`src/rtl/load_store_unit_pkg.sv`:
```
// Shared encodings for the load/store unit: bus length codes, RISC-V funct3
// values, exception cause codes and FSM state encoding.
// No logic; imported by lsu_align and load_store_unit.
package load_store_unit_pkg;

    // data_bus len encodings
    localparam logic [1:0] LEN_B = 2'd0;
    localparam logic [1:0] LEN_H = 2'd1;
    localparam logic [1:0] LEN_W = 2'd2;

    // RISC-V load/store funct3 codes
    localparam logic [2:0] F3_B  = 3'b000;
    localparam logic [2:0] F3_H  = 3'b001;
    localparam logic [2:0] F3_W  = 3'b010;
    localparam logic [2:0] F3_BU = 3'b100;
    localparam logic [2:0] F3_HU = 3'b101;

    // Exception cause codes reported on resp_cause
    localparam logic [3:0] CAUSE_NONE           = 4'd0;
    localparam logic [3:0] CAUSE_LOAD_MISALIGN  = 4'd4;
    localparam logic [3:0] CAUSE_LOAD_FAULT     = 4'd5;
    localparam logic [3:0] CAUSE_STORE_MISALIGN = 4'd6;
    localparam logic [3:0] CAUSE_STORE_FAULT    = 4'd7;

    typedef enum logic [1:0] {
        ST_IDLE   = 2'd0,
        ST_ACCESS = 2'd1,
        ST_RESP   = 2'd2
    } lsu_state_e;

endpackage

```
`src/rtl/load_store_unit_align.sv`:
```
// lsu_align: classifies an access (misaligned or illegal funct3), picks the
// bus length, and sign/zero-extends right-justified bus read data.
// Purely combinational, zero latency, no backpressure.
// Ports: funct3_i/store_i/ea_lo_i in; bus_read_i in; misalign_o, len_o, load_data_o out.
module lsu_align
    import load_store_unit_pkg::*;
#(
    parameter int XLEN = 32
) (
    input  logic [2:0]      funct3_i,
    input  logic            store_i,
    input  logic [1:0]      ea_lo_i,
    input  logic [XLEN-1:0] bus_read_i,
    output logic            misalign_o,
    output logic [1:0]      len_o,
    output logic [XLEN-1:0] load_data_o
);

    // Illegal encodings are folded into the misaligned flag: the unsigned
    // variants do not exist for stores, and 011/110/111 are never legal.
    always_comb begin
        misalign_o  = 1'b0;
        len_o       = LEN_B;
        load_data_o = bus_read_i;
        case (funct3_i)
            F3_B: begin
                len_o       = LEN_B;
                load_data_o = {{(XLEN-8){bus_read_i[7]}}, bus_read_i[7:0]};
            end
            F3_BU: begin
                len_o       = LEN_B;
                load_data_o = {{(XLEN-8){1'b0}}, bus_read_i[7:0]};
                misalign_o  = store_i;
            end
            F3_H: begin
                len_o       = LEN_H;
                load_data_o = {{(XLEN-16){bus_read_i[15]}}, bus_read_i[15:0]};
                misalign_o  = ea_lo_i[0];
            end
            F3_HU: begin
                len_o       = LEN_H;
                load_data_o = {{(XLEN-16){1'b0}}, bus_read_i[15:0]};
                misalign_o  = ea_lo_i[0] | store_i;
            end
            F3_W: begin
                len_o       = LEN_W;
                load_data_o = bus_read_i;
                misalign_o  = (ea_lo_i != 2'b00);
            end
            default: begin
                misalign_o = 1'b1;
            end
        endcase
    end

endmodule

```
`src/rtl/load_store_unit.sv`:
```
// Load/store unit between execute and data_bus: computes ea, checks alignment,
// drives the bus for BUS_LATENCY cycles, returns a tagged extended response.
// Latency: BUS_LATENCY+1 cycles (1 for misaligned/illegal); one request in flight,
// req_ready only in IDLE, response held until resp_valid & resp_ready.
// Ports: req_* from execute, resp_* to writeback, bus_* to/from data_bus.
module load_store_unit
    import load_store_unit_pkg::*;
#(
    parameter int BUS_LATENCY = 1,
    parameter int XLEN        = 32
) (
    input  logic            clk,
    input  logic            rst_n,
    input  logic            req_valid,
    output logic            req_ready,
    input  logic            req_store,
    input  logic [2:0]      req_funct3,
    input  logic [XLEN-1:0] req_base,
    input  logic [11:0]     req_offset,
    input  logic [XLEN-1:0] req_wdata,
    input  logic [4:0]      req_rd,
    output logic            resp_valid,
    input  logic            resp_ready,
    output logic [4:0]      resp_rd,
    output logic [XLEN-1:0] resp_data,
    output logic            resp_exc,
    output logic [3:0]      resp_cause,
    output logic            bus_rw,
    output logic [1:0]      bus_len,
    output logic [XLEN-1:0] bus_addr,
    output logic [XLEN-1:0] bus_write,
    input  logic [XLEN-1:0] bus_read,
    input  logic            bus_exception
);

    localparam logic [3:0] LAT = 4'(BUS_LATENCY);

    lsu_state_e      state_q, state_d;
    logic [3:0]      cnt_q, cnt_d;
    logic            store_q, store_d;
    logic [2:0]      funct3_q, funct3_d;
    logic [XLEN-1:0] addr_q, addr_d;
    logic [1:0]      len_q, len_d;
    logic [XLEN-1:0] wdata_q, wdata_d;
    logic [4:0]      rd_q, rd_d;
    logic [XLEN-1:0] rdata_q, rdata_d;
    logic            exc_q, exc_d;
    logic [3:0]      cause_q, cause_d;

    logic            is_idle;
    logic [XLEN-1:0] ea;
    logic [XLEN-1:0] wdata_masked;
    logic [XLEN-1:0] load_data;
    logic            bad;
    logic [1:0]      len;

    assign is_idle = (state_q == ST_IDLE);
    assign ea      = req_base + {{(XLEN-12){req_offset[11]}}, req_offset};

    // Store data is right-justified with unused upper bits cleared; loads
    // carry no write data at all so the bus never sees stale operands.
    always_comb begin
        wdata_masked = '0;
        if (req_store) begin
            case (req_funct3[1:0])
                2'b00:   wdata_masked = {{(XLEN-8){1'b0}}, req_wdata[7:0]};
                2'b01:   wdata_masked = {{(XLEN-16){1'b0}}, req_wdata[15:0]};
                default: wdata_masked = req_wdata;
            endcase
        end
    end

    // One classifier/extender shared by both phases: in IDLE it judges the
    // incoming request, during ACCESS it extends read data for the latched op.
    lsu_align #(.XLEN(XLEN)) u_align (
        .funct3_i    (is_idle ? req_funct3 : funct3_q),
        .store_i     (is_idle ? req_store  : store_q),
        .ea_lo_i     (ea[1:0]),
        .bus_read_i  (bus_read),
        .misalign_o  (bad),
        .len_o       (len),
        .load_data_o (load_data)
    );

    always_comb begin
        state_d  = state_q;
        cnt_d    = cnt_q;
        store_d  = store_q;
        funct3_d = funct3_q;
        addr_d   = addr_q;
        len_d    = len_q;
        wdata_d  = wdata_q;
        rd_d     = rd_q;
        rdata_d  = rdata_q;
        exc_d    = exc_q;
        cause_d  = cause_q;
        case (state_q)
            ST_IDLE: begin
                if (req_valid) begin
                    store_d  = req_store;
                    funct3_d = req_funct3;
                    rd_d     = req_rd;
                    wdata_d  = wdata_masked;
                    if (bad) begin
                        // Bus address/length stay untouched: the bus is never driven.
                        state_d = ST_RESP;
                        exc_d   = 1'b1;
                        cause_d = req_store ? CAUSE_STORE_MISALIGN : CAUSE_LOAD_MISALIGN;
                        rdata_d = '0;
                    end else begin
                        state_d = ST_ACCESS;
                        cnt_d   = LAT;
                        addr_d  = ea;
                        len_d   = len;
                    end
                end
            end
            ST_ACCESS: begin
                if (cnt_q == 4'd1) begin
                    // Final bus cycle: read data and exception are sampled on this edge.
                    state_d = ST_RESP;
                    if (bus_exception) begin
                        exc_d   = 1'b1;
                        cause_d = store_q ? CAUSE_STORE_FAULT : CAUSE_LOAD_FAULT;
                        rdata_d = '0;
                    end else begin
                        exc_d   = 1'b0;
                        cause_d = CAUSE_NONE;
                        rdata_d = store_q ? '0 : load_data;
                    end
                end else begin
                    cnt_d = cnt_q - 4'd1;
                end
            end
            ST_RESP: begin
                if (resp_ready) begin
                    state_d = ST_IDLE;
                end
            end
            default: begin
                state_d = ST_IDLE;
            end
        endcase
    end

    always_ff @(posedge clk or negedge rst_n) begin
        if (!rst_n) begin
            state_q  <= ST_IDLE;
            cnt_q    <= '0;
            store_q  <= 1'b0;
            funct3_q <= '0;
            addr_q   <= '0;
            len_q    <= LEN_B;
            wdata_q  <= '0;
            rd_q     <= '0;
            rdata_q  <= '0;
            exc_q    <= 1'b0;
            cause_q  <= CAUSE_NONE;
        end else begin
            state_q  <= state_d;
            cnt_q    <= cnt_d;
            store_q  <= store_d;
            funct3_q <= funct3_d;
            addr_q   <= addr_d;
            len_q    <= len_d;
            wdata_q  <= wdata_d;
            rd_q     <= rd_d;
            rdata_q  <= rdata_d;
            exc_q    <= exc_d;
            cause_q  <= cause_d;
        end
    end

    // bus_rw and bus_write decode straight from state so a reset drops them
    // the same instant; address and length simply hold their last value.
    assign req_ready  = is_idle;
    assign resp_valid = (state_q == ST_RESP);
    assign resp_rd    = rd_q;
    assign resp_data  = rdata_q;
    assign resp_exc   = exc_q;
    assign resp_cause = cause_q;
    assign bus_rw     = (state_q == ST_ACCESS) & store_q;
    assign bus_len    = len_q;
    assign bus_addr   = addr_q;
    assign bus_write  = (state_q == ST_ACCESS) ? wdata_q : '0;

endmodule
```
`config.mk`:
```
export PLATFORM = asap7
export DESIGN_NAME = load_store_unit
export DESIGN_NICKNAME = d
export VERILOG_FILES = /design/src/rtl/load_store_unit_pkg.sv /design/src/rtl/load_store_unit_align.sv /design/src/rtl/load_store_unit.sv
export SDC_FILE = /design/constraint.sdc
export NUM_CORES = 1
export LEC_CHECK = 0
export BUFFER_PORTS_ARGS = -buffer_cell BUFx2_ASAP7_75t_R
export CAP_MARGIN = 20
export CORE_MARGIN = 1
export CORE_UTILIZATION = 40
export CORNER = TC
export CTS_CLUSTER_DIAMETER = 15
export DETAILED_ROUTE_END_ITERATION = 16
export PLACE_DENSITY = 0.66
export RECOVER_POWER = 25
export REMOVE_ABC_BUFFERS = 1
export SYNTH_ARGS = -nofsm -noshare
export SYNTH_HDL_FRONTEND = slang
export SYNTH_SLANG_ARGS = --single-unit
```
`constraint.sdc`:
```
# times in ps, capacitances in fF
create_clock -name clk -period 347 [get_ports clk]
set_input_delay 17.35 -clock clk [delete_from_list [all_inputs] [get_ports clk]]
set_output_delay 17.35 -clock clk [all_outputs]
set_load 2 [all_outputs]
```
`asap7_excerpts/config.mk`:
```
# Excerpt of asap7/config.mk
# A value set with ?= is a default, which the design's own settings replace.
export DONT_USE_CELLS          = *x1p*_ASAP7* *xp*_ASAP7*
export DONT_USE_CELLS          += SDF* ICG*
export IO_PLACER_H             ?= M4
export IO_PLACER_V             ?= M5
export PLACE_DENSITY ?= 0.60
export MIN_ROUTING_LAYER       ?= M2
export MIN_CLK_ROUTING_LAYER   ?= M4
export MAX_ROUTING_LAYER       ?= M7
```
`asap7_excerpts/tech.lef`:
```
# Excerpt of asap7/lef/asap7_tech_1x_201209.lef
LAYER M2
  TYPE ROUTING ;
  DIRECTION HORIZONTAL ;
  WIDTH 0.018 ;
  PITCH 0.045 0.036 ;
END M2
LAYER M3
  TYPE ROUTING ;
  DIRECTION VERTICAL ;
  PITCH 0.036 ;
  WIDTH 0.018 ;
END M3
LAYER M4
  TYPE ROUTING ;
  DIRECTION HORIZONTAL ;
  PITCH 0.048 ;
  WIDTH 0.024 ;
END M4
LAYER M5
  TYPE ROUTING ;
  DIRECTION VERTICAL ;
  PITCH 0.048 ;
  WIDTH 0.024 ;
END M5
LAYER M6
  TYPE ROUTING ;
  DIRECTION HORIZONTAL ;
  PITCH 0.064 ;
  WIDTH 0.032 ;
END M6
LAYER M7
  TYPE ROUTING ;
  DIRECTION VERTICAL ;
  PITCH 0.064 ;
  WIDTH 0.032 ;
  TYPE ROUTING ;
  DIRECTION VERTICAL ;
END M7
# Excerpt of asap7/lef/asap7sc7p5t_28_R_1x_220121a.lef
SITE asap7sc7p5t
  CLASS CORE ;
  SIZE 0.054 BY 0.270 ;
END asap7sc7p5t
```
`asap7_excerpts/setRC.tcl`:
```
# Excerpt of asap7/setRC.tcl
# Resistance in kohm and capacitance in fF, per um of wire. Final timing uses extracted values instead.
set_layer_rc -layer M2 -resistance 4.62311E-02 -capacitance 1.84542E-01
set_layer_rc -layer M3 -resistance 3.63251E-02 -capacitance 1.53955E-01
set_layer_rc -layer M4 -resistance 2.03083E-02 -capacitance 1.89434E-01
set_layer_rc -layer M5 -resistance 1.93005E-02 -capacitance 1.71593E-01
set_layer_rc -layer M6 -resistance 1.18619E-02 -capacitance 1.76146E-01
set_layer_rc -layer M7 -resistance 1.25311E-02 -capacitance 1.47030E-01
set_wire_rc -signal -resistance 3.23151E-02 -capacitance 1.73323E-01
set_wire_rc -clock -resistance 5.13971E-02 -capacitance 1.44549E-01
```
`asap7_excerpts/cells.lib`:
```
/* An excerpt, not the whole library; the values are those that the flow read. Cells: for some kinds
   of gate, the type with the most total area after synthesis of the first run. Some cells of the
   worst setup path after synthesis of the first run are included. Delay tables are given for some
   arcs of that path, cut to the rows and columns near its slews and loads. Where several tables fit
   an arc's edges, the slowest sets its delay; tables that set no delay on this path are left out.
   The other tables are samples, cut to their first index points. Units and nominal conditions, the
   same in each file, are given once. Everything else is left out. */
/* asap7/lib/NLDM/asap7sc7p5t_AO_RVT_TT_nldm_211120.lib.gz */
library (asap7sc7p5t_AO_RVT_TT_nldm_211120) {
  delay_model : table_lookup;
  capacitive_load_unit (1,ff);
  leakage_power_unit : "1pW";
  time_unit : "1ps";
  voltage_unit : "1V";
  input_threshold_pct_fall : 50;
  input_threshold_pct_rise : 50;
  nom_temperature : 25;
  nom_voltage : 0.7;
  output_threshold_pct_fall : 50;
  output_threshold_pct_rise : 50;
  slew_lower_threshold_pct_fall : 10;
  slew_lower_threshold_pct_rise : 10;
  slew_upper_threshold_pct_fall : 90;
  slew_upper_threshold_pct_rise : 90;
  operating_conditions (PVT_0P7V_25C) {
    process : 1;
    temperature : 25;
    voltage : 0.7;
  }
  lu_table_template (delay_template_7x7_x1) {
    variable_1 : input_net_transition;
    variable_2 : total_output_net_capacitance;
  }
  power_lut_template (power_template_7x7_x1) {
    variable_1 : input_transition_time;
    variable_2 : total_output_net_capacitance;
  }
  cell (AO21x1_ASAP7_75t_R) {
    area : 0.08748;
    leakage_power () {
      value : 121.333;
    }
    pin (Y) {
      direction : output;
      function : "(A1 * A2) + (B)";
      max_capacitance : 46.08;
      internal_power () {
        related_pin : "B";
        when : "(!A1 * !A2)";
        rise_power (power_template_7x7_x1) {
          index_1 ("5, 10");
          index_2 ("0.72, 1.44");
          values ( \
            "0.101072, 0.105126", \
            "0.096912, 0.100737" \
          );
        }
      }
    }
    pin (A1) {
      direction : input;
      capacitance : 0.556025;
    }
    pin (A2) {
      direction : input;
      capacitance : 0.57002;
    }
    pin (B) {
      direction : input;
      capacitance : 0.570737;
    }
  }
  cell (AOI21x1_ASAP7_75t_R) {
    area : 0.11664;
    pin (Y) {
      direction : output;
      function : "(!A1 * !B) + (!A2 * !B)";
      max_capacitance : 23.04;
      timing () {
        related_pin : "A2";
        timing_sense : negative_unate;
        timing_type : combinational;
        cell_fall (delay_template_7x7_x1) {
          index_1 ("10, 20");
          index_2 ("2.88, 5.76");
          values ( \
            "15.2868, 23.5011", \
            "17.7008, 25.9404" \
          );
        }
      }
    }
    pin (A1) {
      direction : input;
      capacitance : 1.11252;
    }
    pin (A2) {
      direction : input;
      capacitance : 0.963289;
    }
    pin (B) {
      direction : input;
      capacitance : 1.13437;
    }
  }
}
/* asap7/lib/NLDM/asap7sc7p5t_INVBUF_RVT_TT_nldm_220122.lib.gz */
library (asap7sc7p5t_INVBUF_RVT_TT_nldm_211120) {
  lu_table_template (delay_template_7x7_x1) {
    variable_1 : input_net_transition;
    variable_2 : total_output_net_capacitance;
  }
  cell (BUFx6f_ASAP7_75t_R) {
    area : 0.1458;
    pin (Y) {
      direction : output;
      function : "A";
      max_capacitance : 184.32;
      timing () {
        related_pin : "A";
        timing_sense : positive_unate;
        timing_type : combinational;
        cell_rise (delay_template_7x7_x1) {
          index_1 ("10, 20, 40, 80");
          index_2 ("5.76, 11.52");
          values ( \
            "18.8364, 23.095", \
            "22.1322, 26.3731", \
            "27.1907, 31.4782", \
            "34.1041, 38.4662" \
          );
        }
      }
    }
    pin (A) {
      direction : input;
      capacitance : 1.20287;
    }
  }
  cell (INVx1_ASAP7_75t_R) {
    area : 0.04374;
    leakage_power () {
      value : 51.1588;
    }
    pin (Y) {
      direction : output;
      function : "!A";
      max_capacitance : 46.08;
    }
    pin (A) {
      direction : input;
      capacitance : 0.619928;
    }
  }
}
/* asap7/lib/NLDM/asap7sc7p5t_OA_RVT_TT_nldm_211120.lib.gz */
library (asap7sc7p5t_OA_RVT_TT_nldm_211120) {
  lu_table_template (delay_template_7x7_x1) {
    variable_1 : input_net_transition;
    variable_2 : total_output_net_capacitance;
  }
  cell (OA211x2_ASAP7_75t_R) {
    area : 0.11664;
    pin (Y) {
      direction : output;
      function : "(A1 * B * C) + (A2 * B * C)";
      max_capacitance : 92.16;
      timing () {
        related_pin : "B";
        timing_sense : positive_unate;
        timing_type : combinational;
        when : "(A1 * !A2 * C)";
        cell_rise (delay_template_7x7_x1) {
          index_1 ("5, 10, 20, 40");
          index_2 ("1.44, 2.88");
          values ( \
            "26.8818, 31.0281", \
            "28.1596, 32.3016", \
            "30.5514, 34.6914", \
            "35.2752, 39.3389" \
          );
        }
      }
    }
    pin (A1) {
      direction : input;
      capacitance : 0.488092;
    }
    pin (A2) {
      direction : input;
      capacitance : 0.516908;
    }
    pin (B) {
      direction : input;
      capacitance : 0.393812;
    }
    pin (C) {
      direction : input;
      capacitance : 0.404454;
    }
  }
}
/* asap7/lib/NLDM/asap7sc7p5t_SEQ_RVT_TT_nldm_220123.lib */
library (asap7sc7p5t_SEQ_RVT_TT_nldm_220123) {
  lu_table_template (delay_template_7x7) {
    variable_1 : input_net_transition;
    variable_2 : total_output_net_capacitance;
  }
  power_lut_template (passive_power_template_7x1) {
    variable_1 : input_transition_time;
  }
  cell (DFFASRHQNx1_ASAP7_75t_R) {
    area : 0.37908;
    leakage_power () {
      value : 288.555;
    }
    pin (QN) {
      direction : output;
      function : "IQN";
      max_capacitance : 46.08;
      timing () {
        related_pin : "CLK";
        timing_sense : non_unate;
        timing_type : rising_edge;
        cell_rise (delay_template_7x7) {
          index_1 ("5, 10");
          index_2 ("1.44, 2.88, 5.76");
          values ( \
            "56.4726, 65.0016, 79.1087", \
            "58.1956, 66.7304, 80.8384" \
          );
        }
      }
    }
    pin (CLK) {
      direction : input;
      capacitance : 0.462899;
      internal_power () {
        when : "(!D * !RESETN * !SETN * !QN)";
        rise_power (passive_power_template_7x1) {
          index_1 ("5, 10");
          values ( \
            "0.267014, 0.264108" \
          );
        }
      }
    }
    pin (D) {
      direction : input;
      capacitance : 0.561679;
    }
    pin (RESETN) {
      direction : input;
      capacitance : 0.73979;
    }
    pin (SETN) {
      direction : input;
      capacitance : 1.07945;
    }
    ff (IQN,IQNN) {
      clear : "!SETN";
      clocked_on : "CLK";
      next_state : "!D";
      preset : "!RESETN";
    }
  }
}
/* asap7/lib/NLDM/asap7sc7p5t_SIMPLE_RVT_TT_nldm_211120.lib.gz */
library (asap7sc7p5t_SIMPLE_RVT_TT_nldm_211120) {
  lu_table_template (delay_template_7x7_x1) {
    variable_1 : input_net_transition;
    variable_2 : total_output_net_capacitance;
  }
  cell (AND3x1_ASAP7_75t_R) {
    area : 0.08748;
    leakage_power () {
      value : 100.76;
    }
    pin (Y) {
      direction : output;
      function : "(A * B * C)";
      max_capacitance : 46.08;
    }
    pin (A) {
      direction : input;
      capacitance : 0.589755;
    }
    pin (B) {
      direction : input;
      capacitance : 0.553015;
    }
    pin (C) {
      direction : input;
      capacitance : 0.55229;
    }
  }
  cell (NAND2x2_ASAP7_75t_R) {
    area : 0.1458;
    pin (Y) {
      direction : output;
      function : "(!A) + (!B)";
      max_capacitance : 92.16;
      timing () {
        related_pin : "A";
        timing_sense : negative_unate;
        timing_type : combinational;
        cell_rise (delay_template_7x7_x1) {
          index_1 ("40, 80, 160");
          index_2 ("2.88, 5.76, 11.52, 23.04");
          values ( \
            "25.2834, 32.0861, 43.7188, 66.3631", \
            "34.6813, 43.8463, 58.3173, 81.7271", \
            "47.9293, 60.3941, 80.5302, 110.895" \
          );
        }
      }
    }
    pin (A) {
      direction : input;
      capacitance : 1.92205;
    }
    pin (B) {
      direction : input;
      capacitance : 2.03952;
    }
  }
}
```
* After elaboration in Yosys (flattened, before gate mapping)
Index checks and enable logic that the tools add are counted.
** Storage, ports and cells
- Output and inout port bits :: 111
- Flip-flop bits (word level) :: 118
** Cells by class
- Add/sub/neg operators :: 2
- Reductions and logical operators :: 11
- Multiplexer cells :: 35
- Eq/ne operators :: 14
- Bitwise logic cells :: 3
** Operators with widths (number)
- $mux W32 :: 7
- $pmux W32 S2 :: 2
- $pmux W32 S4 :: 1
- $add A32 B32 Y32 :: 1
- $mux W4 :: 6
- $pmux W4 S2 :: 2
- $mux W2 :: 6
- $ne A2 B2 Y1 const B :: 4
- $reduce_and A4 Y1 :: 2
- $eq A3 B3 Y1 const B :: 2
- $mux W3 :: 2
- $pmux W2 S3 :: 1
- $reduce_and A3 Y1 :: 2
- $mux W1 :: 5
- $pmux W1 S5 :: 1
- $eq A2 B1 Y1 const B :: 2
- $eq A4 B1 Y1 const B :: 1
- $logic_not A2 Y1 :: 2
- $ne A2 B1 Y1 const B :: 2
- $pmux W2 S2 :: 1
- $reduce_bool A2 Y1 :: 2
- $sub A4 B1 Y4 const B :: 1
- $eq A3 B1 Y1 const B :: 1
- $eq A3 B2 Y1 const B :: 1
- 8 further kinds :: 8

* Logic depth before layout (Yosys ltp)
Gate-level depths: netlist of the first run.
- Depth in word-level cells :: 8
- Mapped depth :: 11

* Modules after synthesis
Synthesis of the first run repeated with hierarchy kept, for this count alone.
** Unflattened totals
- Cell total of the unflattened synthesis :: 943
- Area total of the unflattened synthesis :: 121.189 um^2
** By module, submodules not included
- load_store_unit :: area an instance 116.188 um^2, times used 1, cells an instance 894, sequential area each 43.973 um^2
- lsu_align :: area an instance 5.001 um^2, times used 1, cells an instance 49, sequential area each 0.000 um^2

* Worst setup path before layout of the first run
Ideal clock, no wire load.
- Path kind :: register -> register
- Start :: register state_q[0]
- End :: register cause_q[1], in the netlist resp_cause[1]
- Required time :: 328.2 ps
- Stages on the path, launching flop included :: 11
- Arrival time :: 327.1 ps
- Library setup time :: 18.8 ps
- Path slack :: 1.1 ps
- Path through :: DFFASRHQNx1 BUFx6f AOI21x1 OR4x1 BUFx6f AOI22x1 OA211x2 OAI21x1 NAND2x2 BUFx6f OA21x2
** On the way
- Word-level cells in the longest chain between the ends :: 6
- Elaborated cells between the ends (all ways) :: 17
- Classes of those cells :: eq/ne (8); mux (4); bitwise (1); reduce/logical (4)
** Ends and longest elaborated chain
- start: declaration :: line load_store_unit.sv:38 : lsu_state_e state_q, state_d;
- start signal: assignment :: line load_store_unit.sv:160 : state_q <= state_d;
- $logic_not A2 Y1 :: line load_store_unit.sv:57, load_store_unit.sv:97
- $mux W3 or $mux W1 (tied branches) :: line load_store_unit.sv:76, load_store_unit.sv:77
- $eq A3 B2 Y1, or another cell as far along :: line load_store_unit_align.sv:25 : case (funct3_i)
- $pmux W1 S5 :: line load_store_unit_align.sv:25
- $ne A2 B1 Y1 (no source line)
- $reduce_and A4 Y1 (no source line)
- end signal: assignment :: line load_store_unit.sv:170 : cause_q <= cause_d;
- end: declaration :: line load_store_unit.sv:48 : logic [3:0] cause_q, cause_d;
Several ways; a longest one is shown, not always the timed one.
A chain may end at the register's enable or synchronous reset.

* Final worst setup path of the first run
Ends and elaborated chain as after synthesis.

* Use of the excerpt's cells after synthesis of the first run
** Instances and area
- DFFASRHQNx1 :: number 116, total area 43.973 um^2
- AO21x1 :: number 111, total area 9.710 um^2
- AND3x1 :: number 89, total area 7.786 um^2
- INVx1 :: number 133, total area 5.817 um^2
- OA211x2 :: number 13, total area 1.516 um^2
- BUFx6f :: number 8, total area 1.166 um^2
- AOI21x1 :: number 8, total area 0.933 um^2
- NAND2x2 :: number 2, total area 0.292 um^2
- other types (37) :: number 454, total area 50.884 um^2
- all cells :: number 934, total area 122.078 um^2

* Cell delays on the worst setup path before layout of the first run
Ideal clock, no wire load.
** Launch
- Path kind :: register -> register
- Clock arrival at the launching flip-flop :: 0.0 ps
** Arcs
- DFFASRHQNx1 :: timing arc CLK->QN, transitions rise->rise, input slew 0.0 ps, load 2.31 fF, arc delay 59.9 ps
- BUFx6f :: timing arc A->Y, transitions rise->rise, input slew 34.1 ps, load 7.38 fF, arc delay 26.9 ps
- AOI21x1 :: timing arc A2->Y, transitions rise->fall, input slew 15.8 ps, load 3.03 fF, arc delay 17.1 ps
- OR4x1 :: timing arc C->Y, transitions fall->fall, input slew 25.0 ps, load 1.20 fF, arc delay 42.7 ps
- BUFx6f :: timing arc A->Y, transitions fall->fall, input slew 17.5 ps, load 5.19 fF, arc delay 22.2 ps
- AOI22x1 :: timing arc B1->Y, transitions fall->rise, input slew 10.7 ps, load 0.39 fF, arc delay 12.9 ps
- OA211x2 :: timing arc B->Y, transitions rise->rise, input slew 16.3 ps, load 2.15 fF, arc delay 31.7 ps
- OAI21x1 :: timing arc A2->Y, transitions rise->fall, input slew 17.4 ps, load 6.85 fF, arc delay 28.5 ps
- NAND2x2 :: timing arc A->Y, transitions fall->rise, input slew 47.1 ps, load 6.46 fF, arc delay 35.6 ps
- BUFx6f :: timing arc A->Y, transitions rise->rise, input slew 42.2 ps, load 6.08 fF, arc delay 27.8 ps
- OA21x2 :: timing arc A1->Y, transitions rise->rise, input slew 14.3 ps, load 0.56 fF, arc delay 21.7 ps
** End of the path
- Arrival time :: 327.1 ps
- Required time :: 328.2 ps
- Path slack :: 1.1 ps

==> results of run 1 <==
==> per-stage QoR <==
stage | total power, W | hold WS (ps) | setup TNS [ps]
final | 0.00233 | 3.31 | -6.67
after global routing | 0.00242 | 0.342 | -346
after global placement | 0.00177 | 40.6 | -407
after detailed placement | 0.00178 | 40.9 | -608
after CTS | 0.00229 | 0.164 | -0.0201
after floorplan | 0.00140 | -3.81 | -21288
==> path summary, 6_finish.rpt <==
kind                                  to  slack [ps]  cells after the start
hold reg to reg            resp_cause[2]          60                      1
max in group asynchronous   bus_addr[31]         258                      5
setup / recovery           resp_cause[1]          -2                     10
hold / removal             resp_cause[2]           3                      5
setup reg to reg           resp_cause[1]          -2                     10
min in group asynchronous   resp_data[4]          22                      5
==> area by class of cell <==
| type | instances | area [um^2] | area share (%) |
|---|---|---|---|
| Tap cell | 128 | 3.73 | 2.26 |
| Clock inverter | 9 | 0.816 | 0.494 |
| Multi-Input combinational cell | 611 | 66.2 | 40.0 |
| Tie cell | 117 | 5.12 | 3.10 |
| Timing Repair Buffer | 462 | 35.4 | 21.4 |
| Clock buffer | 23 | 4.30 | 2.60 |
| Inverter | 133 | 5.82 | 3.52 |
| Sequential cell | 116 | 44.0 | 26.6 |
==> critical path: cells and delay by family, from the launching register on <==
family                 cells  cell delay [ps]
AOI/OAI and AO/OA          4               89
buffers and inverters      3               80
DFF                        1               71
and+or+nand+nor            3               86
==> power by group through the flow <==
stage / Sequential [W] / Combinational, W / Clock, W
6_report: 0.000596 / 0.00129 / 0.000445
5_1_grt: 0.000603 / 0.00135 / 0.000463
4_1_cts: 0.000597 / 0.00124 / 0.000448
3_5_place_dp: 0.000610 / 0.00117 / 0
3_3_place_gp: 0.000608 / 0.00116 / 0
2_1_floorplan: 0.000618 / 0.000782 / 0
==> state kept, by name (all words and copies together) (netlist names) <==
register and count:
resp_cause 3, wdata_q 32, funct3_q 3, store_q 1, cnt_q 4, resp_rd 5
bus_len 2, bus_addr 32, resp_data 32, state_q 2
==> layout by cell type (no fill, tap or decap), drive strengths merged, types with 7 or more instances in the layout <==
cell type | synthesis | routed
OA21 | 55 | 55
OA211 | 13 | 13
AO22 | 13 | 13
OA31 | 7 | 7
OR4 | 15 | 15
AND5 | 7 | 7
AO32 | 10 | 10
DFFASRHQN | 116 | 116
XNOR2 | 33 | 33
XOR2 | 20 | 20
AND4 | 37 | 37
AND3 | 90 | 90
NAND2 | 24 | 24
BUF | 72 | 485
OR3 | 9 | 9
AO221 | 7 | 7
AO21 | 141 | 141
NOR2 | 11 | 11
TIEHI | 1 | 116
OR2 | 9 | 9
AND2 | 54 | 54
NOR3 | 7 | 7
INV | 133 | 142
AOI21 | 8 | 8
==> timing repair <==
action                                  CTS  global route
hold endpoints to repair                112             9
gates resized for setup                   3            18
gates cloned                              0             4
hold buffers                            167             9
pin swaps                                 1            13
endpoints found under the setup margin   58            94
setup buffers                             4             4
==> per-layer routing <==
| metal | part of all wire, % | track usage [%] | up-vias |
|---|---|---|---|
| M3 | 48 | 20.3 | 766 |
| M1 | - | - | 4163 |
| M4 | 11 | 3.68 | 162 |
| M5 | 4.8 | 3.49 | 0 |
| M2 | 36 | 23.8 | 5920 |
| M7 | 0 | 0 | - |
| M6 | 0 | 0 | 0 |
==> logic make-up after synthesis <==
kind of cell	count (synthesis)	share of synthesized area, %
other	2	0.0717
xor gates and xnor gates	53	6.96
AOI/OAI and AO/OA	281	25.5
and+or+nand+nor	270	20.9
DFF	116	36.0
buffers and inverters	205	9.72
adders and majority gates	7	0.812
==> impl_metrics.json, run 1 <==
{
  "seq_power_share_pct": 25.5,
  "critPathMaxFanout": 9,
  "design_area_um2": 165,
  "preCtsSetupSlack_ps": -21.2,
  "grt_usage_pct": 10.4,
  "yosysMostFrequentCell": "INVx1",
  "clock_path_buffers": 2,
  "synth_cells": 934,
  "wl_m2_um": 1210,
  "port-buffer-count": 231,
  "grt_pass1_wl_um": 5140,
  "drt_iter0_markers": 296,
  "drive_above_1_share_pct": 50.0,
  "die_area_um2": 379,
  "async_flop_share_pct": 100,
  "cpMostUsedCell": "BUFx6f",
  "synth-seq-cells": 116,
  "pwr-share-clk_pct": 19.0,
  "diodes": 0,
  "synth-main-ff-cell": "DFFASRHQNx1",
  "io_pins": 233,
  "fp.dieW_um": 19.5,
  "m4WireLength_um": 378,
  "die_h_um": 19.5,
  "cp_slowest_cell": "DFFASRHQNx1",
  "fmax_mhz": 2870,
  "worst-setup-path-type": "register to register",
  "status": "finished with violations",
  "grt_pass1_vias": 10200,
  "dr_total_vias": 11000,
  "crit_path_end_kind": "register",
  "layout_setup_ws_ps": -1.94,
  "synth_warnings": 1,
  "pwr-share-comb_pct": 55.4,
  "synthTopCellsByCount": "133 x INVx1, 116 x DFFASRHQNx1, 111 x AO21x1, 89 x AND3x1",
  "critPathLaunch": "state_q[0]",
  "drt_first_pass_iters": 4,
  "slowest_delay_ps": 71,
  "clk_latency_ps": 84,
  "fin_crit_sh_pct": 101,
  "final_core_util_pct": 54.9,
  "period_needed_ps": 349,
  "h-tree-depth": 4,
  "max-vdd-ir-drop_v": 0.00440,
  "area_growth_pct": 35.4,
  "dr_wl_m3_um": 1590,
  "hold_violations": 0,
  "switchingPower_w": 0.000912,
  "fp.coreArea_um2": 301,
  "p_int_w": 0.00142,
  "maxSlewHeadroom_pct": 44.0,
  "path_clk_slew_ps": 14,
  "dpl.hpwl_um": 2390,
  "routedWlPerCell_um": 2.09,
  "cap_violations": 0,
  "place_inst": 1379,
  "cp.arrival_ps": 413,
  "fin_cells": 1599,
  "drtAntennaViolNets": 0,
  "required_ps": 411,
  "synth_top_cell_by_area": "DFFASRHQNx1",
  "via_per_inst": 6.89,
  "finalWirelength_um": 3340,
  "initial_core_util_pct": 40.5,
  "cts_buffers": 17,
  "netlist-cell-type-count": 45,
  "fill_cells": 1599,
  "ys_top_cells_by_area": "DFFASRHQNx1 36%, AO21x1 8.0%, AND3x1 6.4%, INVx1 4.8%, OA21x2 4.6%",
  "dpl_cell_area_um2": 146,
  "p_sw_share_pct": 39.1,
  "tightest_slew_ps": 179,
  "routabilityCongestion": 0.567,
  "cts_tree": "built",
  "crit_chain": "BUFx3, AND3x1, OR4x1, AOI22x1, OA211x2, OAI21x1, BUFx6f, NAND2x2, BUFx6f, OA21x2",
  "nets": 1581,
  "clock_skew_ps": 5.54,
  "critPathLaunchType": "register",
  "grt_setup_unrepaired": "true",
  "syn-cell-area_um2": 122,
  "slew_violations": 0,
  "r2r-start": "state_q[0]",
  "cts_root_buf": "BUFx4",
  "rows": 64,
  "ys_seq_area_share_pct": 36.0,
  "grt_max_degree": 45,
  "leakagePower_nw": 132,
  "min-delay-start": "bus_exception",
  "grt-ovfl-total": 0,
  "drc": 0,
  "power_density_nw_per_um2": 14100,
  "finalSetupViolations": 8,
  "clkSinkCount": 116,
  "violations": "negative setup slack",
  "hp-class": "input port to register",
  "avgSynthCellArea_um2": 0.131,
  "netlist.area_leader.share_pct": 36.0
}
Note: power is estimated with default switching activity, not from simulation.
==> inputs of run 2 (changes only) <==
- CTS_BUF_LIST: unset -> BUFx2_ASAP7_75t_R
==> run 2 against run 1 <==
The flow still finishes with violations (negative setup slack). Utilization is 0.74 points higher. Clock skew grew 3.0 ps. Hold slack gained 6.8 ps. Die area did not move. Largest power group unchanged. Total power shrank 7.8%. Count of clock-buffer cells in the layout decreased by 4. Flip-flop and latch count did not move. Cell count rose by 4.1%.
==> impl_metrics.json, run 2 (synthesis gave the netlist of run 1 again) <==
{
  "fill_cells": 1616,
  "crit_path_end_kind": "register",
  "maxSlewHeadroom_pct": 44.1,
  "slew_violations": 0,
  "ff2ff_setup_slack_ps": -4,
  "layout_setup_ws_ps": -4.50,
  "final_common_cell": "BUFx2",
  "drtAntennaViolNets": 0,
  "required_ps": 416,
  "port-buffer-count": 231,
  "final_core_util_pct": 55.6,
  "period_needed_ps": 351,
  "h-tree-depth": 4,
  "multi_input_area_um2": 66.3,
  "drt_iter0_markers": 261,
  "drc": 0,
  "clk_latency_ps": 84,
  "critPathLaunchType": "register",
  "regArea_um2": 44.0,
  "cts_tree": "built",
  "grt-ovfl-total": 0,
  "rows": 64,
  "grt_pass1_wl_um": 5270,
  "die_area_um2": 379,
  "grt_setup_unrepaired": "true",
  "diodes": 0,
  "initial_core_util_pct": 40.5,
  "cap_violations": 0,
  "fp.coreArea_um2": 301,
  "violations": "negative setup slack",
  "reg2reg_to": "bus_len[1]",
  "tightest_slew_ps": 179,
  "grt_pass1_vias": 10500,
  "whs_endpoint": "funct3_q[1]",
  "cp.arrival_ps": 420,
  "drt_first_pass_iters": 4,
  "via_per_inst": 6.83,
  "hold_violations": 0,
  "r2r-start": "state_q[0]",
  "hold_depth": 5,
  "fmax_mhz": 2840,
  "holdWs_ps": 10.1,
  "path_clk_slew_ps": 35,
  "status": "finished with violations",
  "clkSinkCount": 116,
  "dpl.hpwl_um": 2390,
  "fp.dieW_um": 19.5,
  "critPathMaxFanout": 17,
  "nets": 1647,
  "clock_path_buffers": 2,
  "max-vdd-ir-drop_v": 0.00419,
  "routabilityCongestion": 0.567,
  "hp-class": "input port to register",
  "worst-setup-path-type": "register to register",
  "finalWirelength_um": 3460,
  "reg2reg_depth": 9,
  "grt_usage_pct": 10.7,
  "area_growth_pct": 37.3,
  "dr_total_vias": 11400,
  "cts_buffers": 17,
  "grt_max_degree": 45,
  "drive_above_1_share_pct": 52.2,
  "power_density_nw_per_um2": 12800,
  "io_pins": 233,
  "die_h_um": 19.5,
  "leakagePower_nw": 132,
  "clock_skew_ps": 8.58,
  "layout_common_cells": "493 x BUFx2, 132 x INVx1, 116 x DFFASRHQNx1, 116 x TIEHIx1, 111 x AO21x1",
  "fin_crit_sh_pct": 101,
  "routedWlPerCell_um": 2.08,
  "finalSetupViolations": 19,
  "min-delay-start": "req_funct3[1]",
  "cts_root_buf": "BUFx2"
}
[run 2: changes by cell type in the layout (fill, tap and decap cells not counted), sizes merged]
| cell | previous run | this run |
|---|---|---|
| INV | 142 | 146 |
| BUF | 485 | 546 |
| NAND2 | 24 | 25 |
[run 2: per-stage QoR]
stage / instance area [um^2] / setup slack, ps / TNS [ps] / cells / power, W
2_1_floorplan: 121 / -276 / -21288 / 977 / 0.00140
3_3_place_gp: 146 / -15.8 / -407 / 1379 / 0.00177
3_5_place_dp: 146 / -21.2 / -608 / 1379 / 0.00178
4_1_cts: 165 / -3.55 / -15.9 / 1636 / 0.00211
5_1_grt: 168 / -13.5 / -493 / 1665 / 0.00223
6_report: 168 / -4.50 / -27.2 / 1665 / 0.00215
[run 2: worst max path at each step]
stage,start,to,slack (ps),cells past startpoint
6_report,state_q[0],bus_len[1],-4,9
3_5_place_dp,state_q[1],resp_data[26],-21,8
5_1_grt,state_q[0],bus_addr[31],-14,10
4_1_cts,state_q[0],resp_data[28],-4,10
2_1_floorplan,state_q[1],resp_cause[1],-276,7
3_3_place_gp,state_q[1],resp_data[27],-16,8
[run 2: per-layer routing]
metal | global-route usage, % | vias up | wire (um)
M7 | 0 | - | 0
M6 | 0 | 0 | 0
M5 | 3.69 | 0 | 164
M4 | 3.60 | 167 | 396
M3 | 21.2 | 830 | 1690
M2 | 23.9 | 6081 | 1210
M1 | - | 4296 | -
[run 2: what timing repair did]
action | CTS | global route
cloned | 2 | 5
setup endpoints to repair | 87 | 97
pin swaps | 7 | 5
resized for setup | 8 | 13
endpoints found under the hold margin | 122 | 21
hold buffers | 216 | 22
setup buffers | 7 | 2
[run 2: layout make-up]
| type | instances | area share (%) |
|---|---|---|
| tie cells | 117 | 3.05 |
| flip-flops and latches | 116 | 26.2 |
| well taps | 128 | 2.23 |
| inverters | 133 | 3.49 |
| clock buffers | 19 | 0.827 |
| multi-input cells | 612 | 39.6 |
| clock inverters | 13 | 0.627 |
| repair buffers | 527 | 24.0 |
[run 2: worst max-delay path: stages, from the launching register on]
cell and delay [ps]:
DFFASRHQNx1 77, BUFx3 29, AND3x1 19, OR4x1 43, AOI22x1 17, OA211x2 33
BUFx3 29, AND2x4 38, OA211x2 35, AO21x1 18
[run 2: power by group]
group          switching, W  internal [W]
clock network      0.000165     0.0000709
registers         0.0000513      0.000540
logic              0.000696      0.000629
total              0.000912       0.00124
